$ cat config.mk
export PLATFORM = ihp-sg13g2
export DESIGN_NAME = fifo_stream_reader
export DESIGN_NICKNAME = d
export VERILOG_FILES = /design/src/rtl/fifo_stream_reader.sv
export SDC_FILE = /design/constraint.sdc
export NUM_CORES = 1
export LEC_CHECK = 0
export ABC_CLOCK_PERIOD_IN_PS = 3000
export BUFFER_PORTS_ARGS = -buffer_cell sg13g2_buf_4
export CORE_MARGIN = 20
export CORE_UTILIZATION = 59
export CTS_BUF_LIST = sg13g2_buf_8
export CTS_CLUSTER_DIAMETER = 60
export CTS_CLUSTER_SIZE = 8
export DETAILED_ROUTE_END_ITERATION = 10
export PLACE_DENSITY = 0.89
export SYNTH_ARGS = -nofsm -noshare
export SYNTH_HDL_FRONTEND = slang
export SYNTH_SLANG_ARGS = --single-unit
$ cat constraint.sdc
create_clock -name CLK -period 3 [get_ports CLK]
set_input_delay 0.45 -clock CLK [delete_from_list [all_inputs] [get_ports CLK]]
set_output_delay 0.45 -clock CLK [all_outputs]
set_load 0.05 [all_outputs]
$ cat src/rtl/fifo_stream_reader.sv
// Drains an attached FIFO into a valid/ready stream in batches of batch_size words,
// flushing a partial batch once the FIFO has sat non-empty but short for TIMEOUT cycles.
module fifo_stream_reader #(
   parameter int WIDTH   = 8,
   parameter int DEPTH   = 8,
   parameter int TIMEOUT = 16,
   localparam int CW     = $clog2(DEPTH + 1)
) (
   input  logic             CLK,
   input  logic             nRST,
   input  logic             clear,
   input  logic [CW-1:0]    batch_size,
   input  logic             fifo_empty,
   input  logic [CW-1:0]    fifo_count,
   input  logic [WIDTH-1:0] fifo_rdata,
   output logic             fifo_ren,
   output logic             m_valid,
   input  logic             m_ready,
   output logic [WIDTH-1:0] m_data,
   output logic             m_last,
   output logic             busy,
   output logic [15:0]      batches_sent
);

   localparam int TW = $clog2(TIMEOUT + 1);

   typedef enum logic [1:0] {IDLE, STREAM, DRAIN} state_t;

   state_t           state_q, state_d;
   logic [CW-1:0]    remaining_q, remaining_d;
   logic [TW-1:0]    timer_q, timer_d;
   logic             m_valid_q, m_valid_d;
   logic [WIDTH-1:0] m_data_q, m_data_d;
   logic             m_last_q, m_last_d;
   logic [15:0]      batches_q, batches_d;
   logic [CW-1:0]    eff_batch;
   logic             pop;
   logic             handshake;

   always_comb begin
      eff_batch = batch_size;
      if (batch_size == '0) begin
         eff_batch = CW'(1);
      end else if (batch_size > CW'(DEPTH)) begin
         eff_batch = CW'(DEPTH);
      end
   end

   always_comb begin
      state_d     = state_q;
      remaining_d = remaining_q;
      timer_d     = timer_q;
      m_valid_d   = m_valid_q;
      m_data_d    = m_data_q;
      m_last_d    = m_last_q;
      batches_d   = batches_q;
      pop         = 1'b0;
      handshake   = m_valid_q && m_ready;

      // A pop in the same cycle overrides this by reloading the output register.
      if (handshake) begin
         m_valid_d = 1'b0;
         m_last_d  = 1'b0;
         if (m_last_q) begin
            batches_d = batches_q + 16'd1;
         end
      end

      case (state_q)
         IDLE: begin
            if (fifo_count >= eff_batch) begin
               state_d     = STREAM;
               remaining_d = eff_batch;
               timer_d     = '0;
            end else if (fifo_count == '0) begin
               timer_d = '0;
            end else if (timer_q == TW'(TIMEOUT - 1)) begin
               state_d     = STREAM;
               remaining_d = fifo_count;
               timer_d     = '0;
            end else begin
               timer_d = timer_q + TW'(1);
            end
         end
         STREAM: begin
            pop = !fifo_empty && (remaining_q != '0) && (!m_valid_q || m_ready);
            if (pop) begin
               m_data_d    = fifo_rdata;
               m_valid_d   = 1'b1;
               m_last_d    = (remaining_q == CW'(1));
               remaining_d = remaining_q - CW'(1);
               if (remaining_q == CW'(1)) begin
                  state_d = DRAIN;
               end
            end
         end
         DRAIN: begin
            if (handshake && m_last_q) begin
               state_d = IDLE;
            end
         end
         default: state_d = IDLE;
      endcase

      // Abort wins over everything, including a pop or a last-beat handshake.
      if (clear) begin
         state_d     = IDLE;
         m_valid_d   = 1'b0;
         m_last_d    = 1'b0;
         remaining_d = '0;
         timer_d     = '0;
         batches_d   = batches_q;
         pop         = 1'b0;
      end
   end

   always_ff @(posedge CLK or negedge nRST) begin
      if (!nRST) begin
         state_q     <= IDLE;
         remaining_q <= '0;
         timer_q     <= '0;
         m_valid_q   <= 1'b0;
         m_data_q    <= '0;
         m_last_q    <= 1'b0;
         batches_q   <= '0;
      end else begin
         state_q     <= state_d;
         remaining_q <= remaining_d;
         timer_q     <= timer_d;
         m_valid_q   <= m_valid_d;
         m_data_q    <= m_data_d;
         m_last_q    <= m_last_d;
         batches_q   <= batches_d;
      end
   end

   assign fifo_ren     = pop;
   assign m_valid      = m_valid_q;
   assign m_data       = m_data_q;
   assign m_last       = m_last_q;
   assign busy         = (state_q != IDLE);
   assign batches_sent = batches_q;

endmodule

==> results.cfg, run 1 <==
[drt]
wl_per_cell_um = 26.1
ant_nets = 0
drt_first_pass_iters = 4
route.layer.metal2.wl_um = 3620
vias_per_cell = 6.14
wl_metal4_um = 234
drt_first_iter_violations = 177
wl_metal3_um = 2880
drc_errors = 0
via_count = 1584
finalWirelength_um = 6740

[sta]
slew_viol_final = 0
slew_headroom_pct = 85.1
drv_fanout = 0
worstMarginPinSlew_ns = 0.373
max_freq_ghz = 0.631
setup_tns_ns = 0
grt_setup_unrepaired = false
fin_ws_ns = 1.42
fin_crit_sh_pct = 52.8
fin_skew_ns = 0.00159
setup_viol = 0
worst_hold_slack_ns = 0.279
fin_crit_ns = 1.58
hold_viol = 0

[power_and_ir_drop]
p_switching_uw = 349
p_per_area_nw_per_um2 = 339
total_leakage_power_uw = 0.103
clkPwrFrac_pct = 23.7
comb_power_share_pct = 22.0
vdd_drop_max_v = 0.00589
pwr-share-seq_pct = 54.3
switching_share_pct = 23.7
p_int_uw = 1120

[clock_tree]
postCtsHoldBufs = 0
root_buffer = buf_8
post-cts-setup-buffers = 0
htreeDepth = 3
clk_pin_slew_ns = 0.03
clockBufferDepth = 2
cts_tree = done
cts_buffers = 9
insertion_delay_ns = 0.17
cts_resized = 0
cts_sinks = 37

[yosys]
yosys-top-cells-area = dfrbpq_1 (54%), mux2_1 (4.3%), xnor2_1 (4.3%)
synth-xor-area-share_pct = 7.30
post-synth-top-area-cell = dfrbpq_1
synth_area_sq_um = 3380
synth-seq-cells = 37
yosys.cell_types.count = 29
ys_seq_area_share_pct = 53.7
synth_cells = 192
synth.avg_cell_area_sq_um = 17.6
yosysWarnings = 1
synth_fp_nets = 213
synth_comb_area_leader = simple AND/OR/NAND/NOR gates
yosys.area_share.simple_pct = 22.1
synth_compound_area_share_pct = 10.3
synth.mux.area_fraction_pct = 4.30
netlist.area_leader.share_pct = 53.7

[critical_path]
worst_setup_path_end_kind = output port
critPathLaunch = m_ready
cp_max_fo = 6
cp.arrival_ns = 1.13
worstSetupPathType = primary input to output port
r2r_cells = 6
cp-start-kind = primary input
reg2reg_slack_ns = 1.61
worstReg2RegEnd = batches_sent[10]
crit_required_ns = 2.55
rr_startpoint = m_valid

[layout]
drive_gt1_share_pct = 23.3
n_antenna_cell = 0
final_cell_mix = buf_4 (48), dfrbpq_1 (37), nor2_1 (18)
final_common_cell = buf_4
area_delta_synth_final_pct = 28.6
final_nets = 278
finish.utilization_pct = 80.3

[die]
start_util_pct = 62.4
die_y_um = 116
io_pins = 49
dieArea_sq_um = 13400
dieWidth_um = 116
core_sq_um = 5410
taps = 0
num_rows = 19

[global_routing]
grt_pass1_vias = 1582
grt_util_all_layers_pct = 7.12
grt_pass1_wl_um = 10500
grt_remaining_overflow = 0
grt_max_degree = 9
antenna_found_initial = 0

[placement]
io_buffers = 48
post-place-ws_ns = 1.37
place_congestion = 0.546
place_hpwl_um = 5010

[min_path]
hold_depth = 1
min_path_type = flip-flop to flip-flop
whs_endpoint = timer_q[4]
min-delay-start = timer_q[4]

[flow_run]
maxCapViolCount = 0

[status]
run_status = finished, final reports clean
## area by class of cell
type                       instances  area (sq um)
sequential                        37          1810
inverter                           9          49.0
clock buffer                       9           212
timing repair buffer              58           769
multi-input combinational        142          1490
fill                             205          1070
clock inverter                     3          16.3
## power by group through the flow
| stage | registers, uW | clock network, uW | logic (uW) |
|---|---|---|---|
| 2_1_floorplan | 888 | 0 | 109 |
| 3_3_place_gp | 799 | 0 | 319 |
| 3_5_place_dp | 802 | 0 | 324 |
| 4_1_cts | 799 | 354 | 327 |
| 5_1_grt | 805 | 370 | 347 |
| 6_report | 799 | 349 | 324 |
## state kept, by name (all words and copies together), names as in the netlist
| register | cells |
|---|---|
| remaining_q | 4 |
| state_q | 2 |
| timer_q | 5 |
| m_valid | 1 |
| m_data | 8 |
| batches_sent | 16 |
| m_last | 1 |
## cell usage after synthesis, drive strengths merged
cell    count
dfrbpq     37
nor2       19
nand2      17
o21ai      14
a21oi      10
xnor2      10
inv         9
mux2        8
nor3        7
xor2        7
nand2b      6
and2        5
nor4        5
a21o        4
a221oi      4
buf         4
nand3       4
nand3b      4
nand4       4
nor2b       4
or2         4
a22oi       2
and3        2
or3         1
or4         1
## worst max-delay path, cell delays in order
cell and delay (ns):
buf_4 0.07, nor2b_1 0.06, nor3_1 0.13, and2_1 0.19, and2_1 0.12, buf_4 0.12
## per-layer routing
layer	GRT usage, %	up-vias	share of wire, %
Metal4	0	2	3.5
Metal3	10.4	50	43
Metal2	19.2	708	54
Metal5	0	-	0.030
Metal1	-	824	-
## cell families after synthesis
family,count (synthesis)
AND/OR/NAND/NOR,83
multiplexers,8
buffers and inverters,13
AO/OA/AOI/OAI,34
flip-flops,37
XOR/XNOR,17
## through the flow
stage                     cells  instance area (sq um)  power (uW)
after floorplan             192                   3380         997
after global placement      246                   4120        1120
after detailed placement    246                   4120        1130
after CTS                   258                   4350        1480
after global routing        258                   4350        1520
final                       258                   4350        1470
## worst max-delay path by stage
stage	to	cells after the start
floorplan	fifo_ren	5
global placement	batches_sent[9]	7
detailed placement	remaining_q[1]	7
CTS	fifo_ren	5
global route	fifo_ren	5
finish	fifo_ren	6
Note: power is estimated with default switching activity, not from simulation.
==> inputs of run 2 (changes only) <==
ABC_CLOCK_PERIOD_IN_PS = 1400   (was 3000)
CORE_UTILIZATION = 50   (was 59)
PLACE_DENSITY = 0.8   (was 0.89)
clock period = 1.4 ns   (was 3 ns; I/O delays follow)
==> run 2 against run 1 <==
Critical path depth unchanged. Register-to-register slack worse by 1.5 ns. Power is 110% higher. Highest routed layer is now Metal4.
==> results.cfg, run 2 (same netlist as run 1, synthesis figures left out) <==
[drt]
wl_metal3_um = 2530
vias_per_cell = 5.89
drc_errors = 0
via_count = 1544
drt_first_iter_violations = 43
route.layer.metal2.wl_um = 3720
drt_first_pass_iters = 4
wl_metal4_um = 87
wl_per_cell_um = 24.2
ant_nets = 0
finalWirelength_um = 6340

[clock_tree]
cts_buffers = 9
cts_tree = done
root_buffer = buf_8
cts_sinks = 37
htreeDepth = 3
insertion_delay_ns = 0.17
clk_pin_slew_ns = 0.03
clockBufferDepth = 2
postCtsHoldBufs = 0

[sta]
fin_ws_ns = 0.0966
max_freq_ghz = 0.767
slew_headroom_pct = 90.0
worstMarginPinSlew_ns = 0.251
fin_crit_ns = 1.30
slew_viol_final = 0
setup_viol = 0
fin_crit_sh_pct = 93.1
worst_hold_slack_ns = 0.231
drv_fanout = 0
fin_skew_ns = 0.00131
hold_viol = 0
setup_tns_ns = 0

[critical_path]
cp.arrival_ns = 1.34
worst_path_max_delay_cell = nand4_1
reg2reg_slack_ns = 0.1
worst_setup_path_end_kind = flip-flop
critPathLaunch = m_last
cp.depth = 6
cp_max_fo = 5
crit_chain = nand3_1 -> nor2_2 -> and3_2 -> nand4_1 -> nor3_2 -> xor2_1
cpPeakStageDelay_ns = 0.24
r2r_cells = 6
crit_required_ns = 1.44
rr_startpoint = m_last
critPathTopFamily = simple AND/OR/NAND/NOR gates
cp-endpoint = batches_sent[9]
worstSetupPathType = flip-flop to flip-flop
critPathBufInv = 0
cp-start-kind = flip-flop
worstReg2RegEnd = batches_sent[9]

[layout]
final_common_cell = buf_4
multiInputGateArea_sq_um = 1500
regArea_sq_um = 1810
n_antenna_cell = 0
area_delta_synth_final_pct = 29.9
final_nets = 282
drive_gt1_share_pct = 24.0
fin_cells = 262
final_cell_mix = buf_4 (48), dfrbpq_1 (37), nor2_1 (18)
fill_cells = 320
largest_register_ffs = 16

[global_routing]
grt_util_all_layers_pct = 6.24
antenna_found_initial = 0
grt_remaining_overflow = 0
grt_max_degree = 9
grt_pass1_wl_um = 10100
grt_pass1_vias = 1608

[status]
run_status = finished, final reports clean

[power_and_ir_drop]
switching_share_pct = 23.4
total_leakage_power_uw = 0.160
p_per_area_nw_per_um2 = 718
comb_power_share_pct = 21.9
vdd_drop_max_v = 0.0102
pwr-share-seq_pct = 54.3
clkPwrFrac_pct = 23.8
p_int_uw = 2410
p_switching_uw = 738
p_total_uw = 3150

[die]
num_rows = 21
io_pins = 49
taps = 0
core_sq_um = 6480
dieWidth_um = 122
start_util_pct = 52.2
die_y_um = 122
dieArea_sq_um = 14900

[min_path]
min_path_type = primary input to flip-flop

[flow_run]
maxCapViolCount = 0

[placement]
io_buffers = 48
post-place-ws_ns = 0.0203
place_congestion = 0.494
place_hpwl_um = 4930
dp.cells = 249
-- run 2: worst min path at each step --
stage                                 from                to  slack [ns]  depth (start not counted)
after floorplan                 timer_q[4]        timer_q[4]        0.26                          1
after global placement    batches_sent[15]  batches_sent[15]        0.27                          1
after detailed placement        timer_q[4]        timer_q[4]        0.27                          1
after CTS                    fifo_rdata[2]         m_data[2]        0.23                          2
after global routing         fifo_rdata[2]         m_data[2]        0.22                          2
final                        fifo_rdata[2]         m_data[2]        0.23                          2
-- run 2: metrics by stage --
step | utilization (%) | instance area, sq um
finish | 67.8 | 4390
global route | 67.8 | 4390
CTS | 67.5 | 4370
detailed placement | 63.9 | 4140
global placement | 63.9 | 4140
floorplan | - | 3380
-- run 2: area by class of cell --
type,count,share of cell area (%)
clock buffers,9,4.84
clock inverters,3,0.372
inverters,9,1.12
multi-input cells,142,34.1
flip-flops and latches,37,41.3
repair buffers,62,18.3
-- run 2: power groups by stage --
stage | clock (uW) | sequential (uW) | combinational [uW]
5_1_grt | 800 | 1730 | 739
3_3_place_gp | 0 | 1710 | 684
4_1_cts | 764 | 1710 | 696
6_report | 750 | 1710 | 690
2_1_floorplan | 0 | 1900 | 234
3_5_place_dp | 0 | 1720 | 690
-- run 2: layer usage --
metal | GRT usage [%] | share of wire, % | vias to the layer above
Metal5 | 0 | 0 | -
Metal3 | 8.89 | 40 | 23
Metal1 | - | - | 835
Metal2 | 17.1 | 59 | 686
Metal4 | 0 | 1.4 | 0
-- run 2: repair_timing --
action,4_1_cts,5_1_grt
resized for setup,0,1
setup endpoints to repair,0,4
setup buffers,0,1
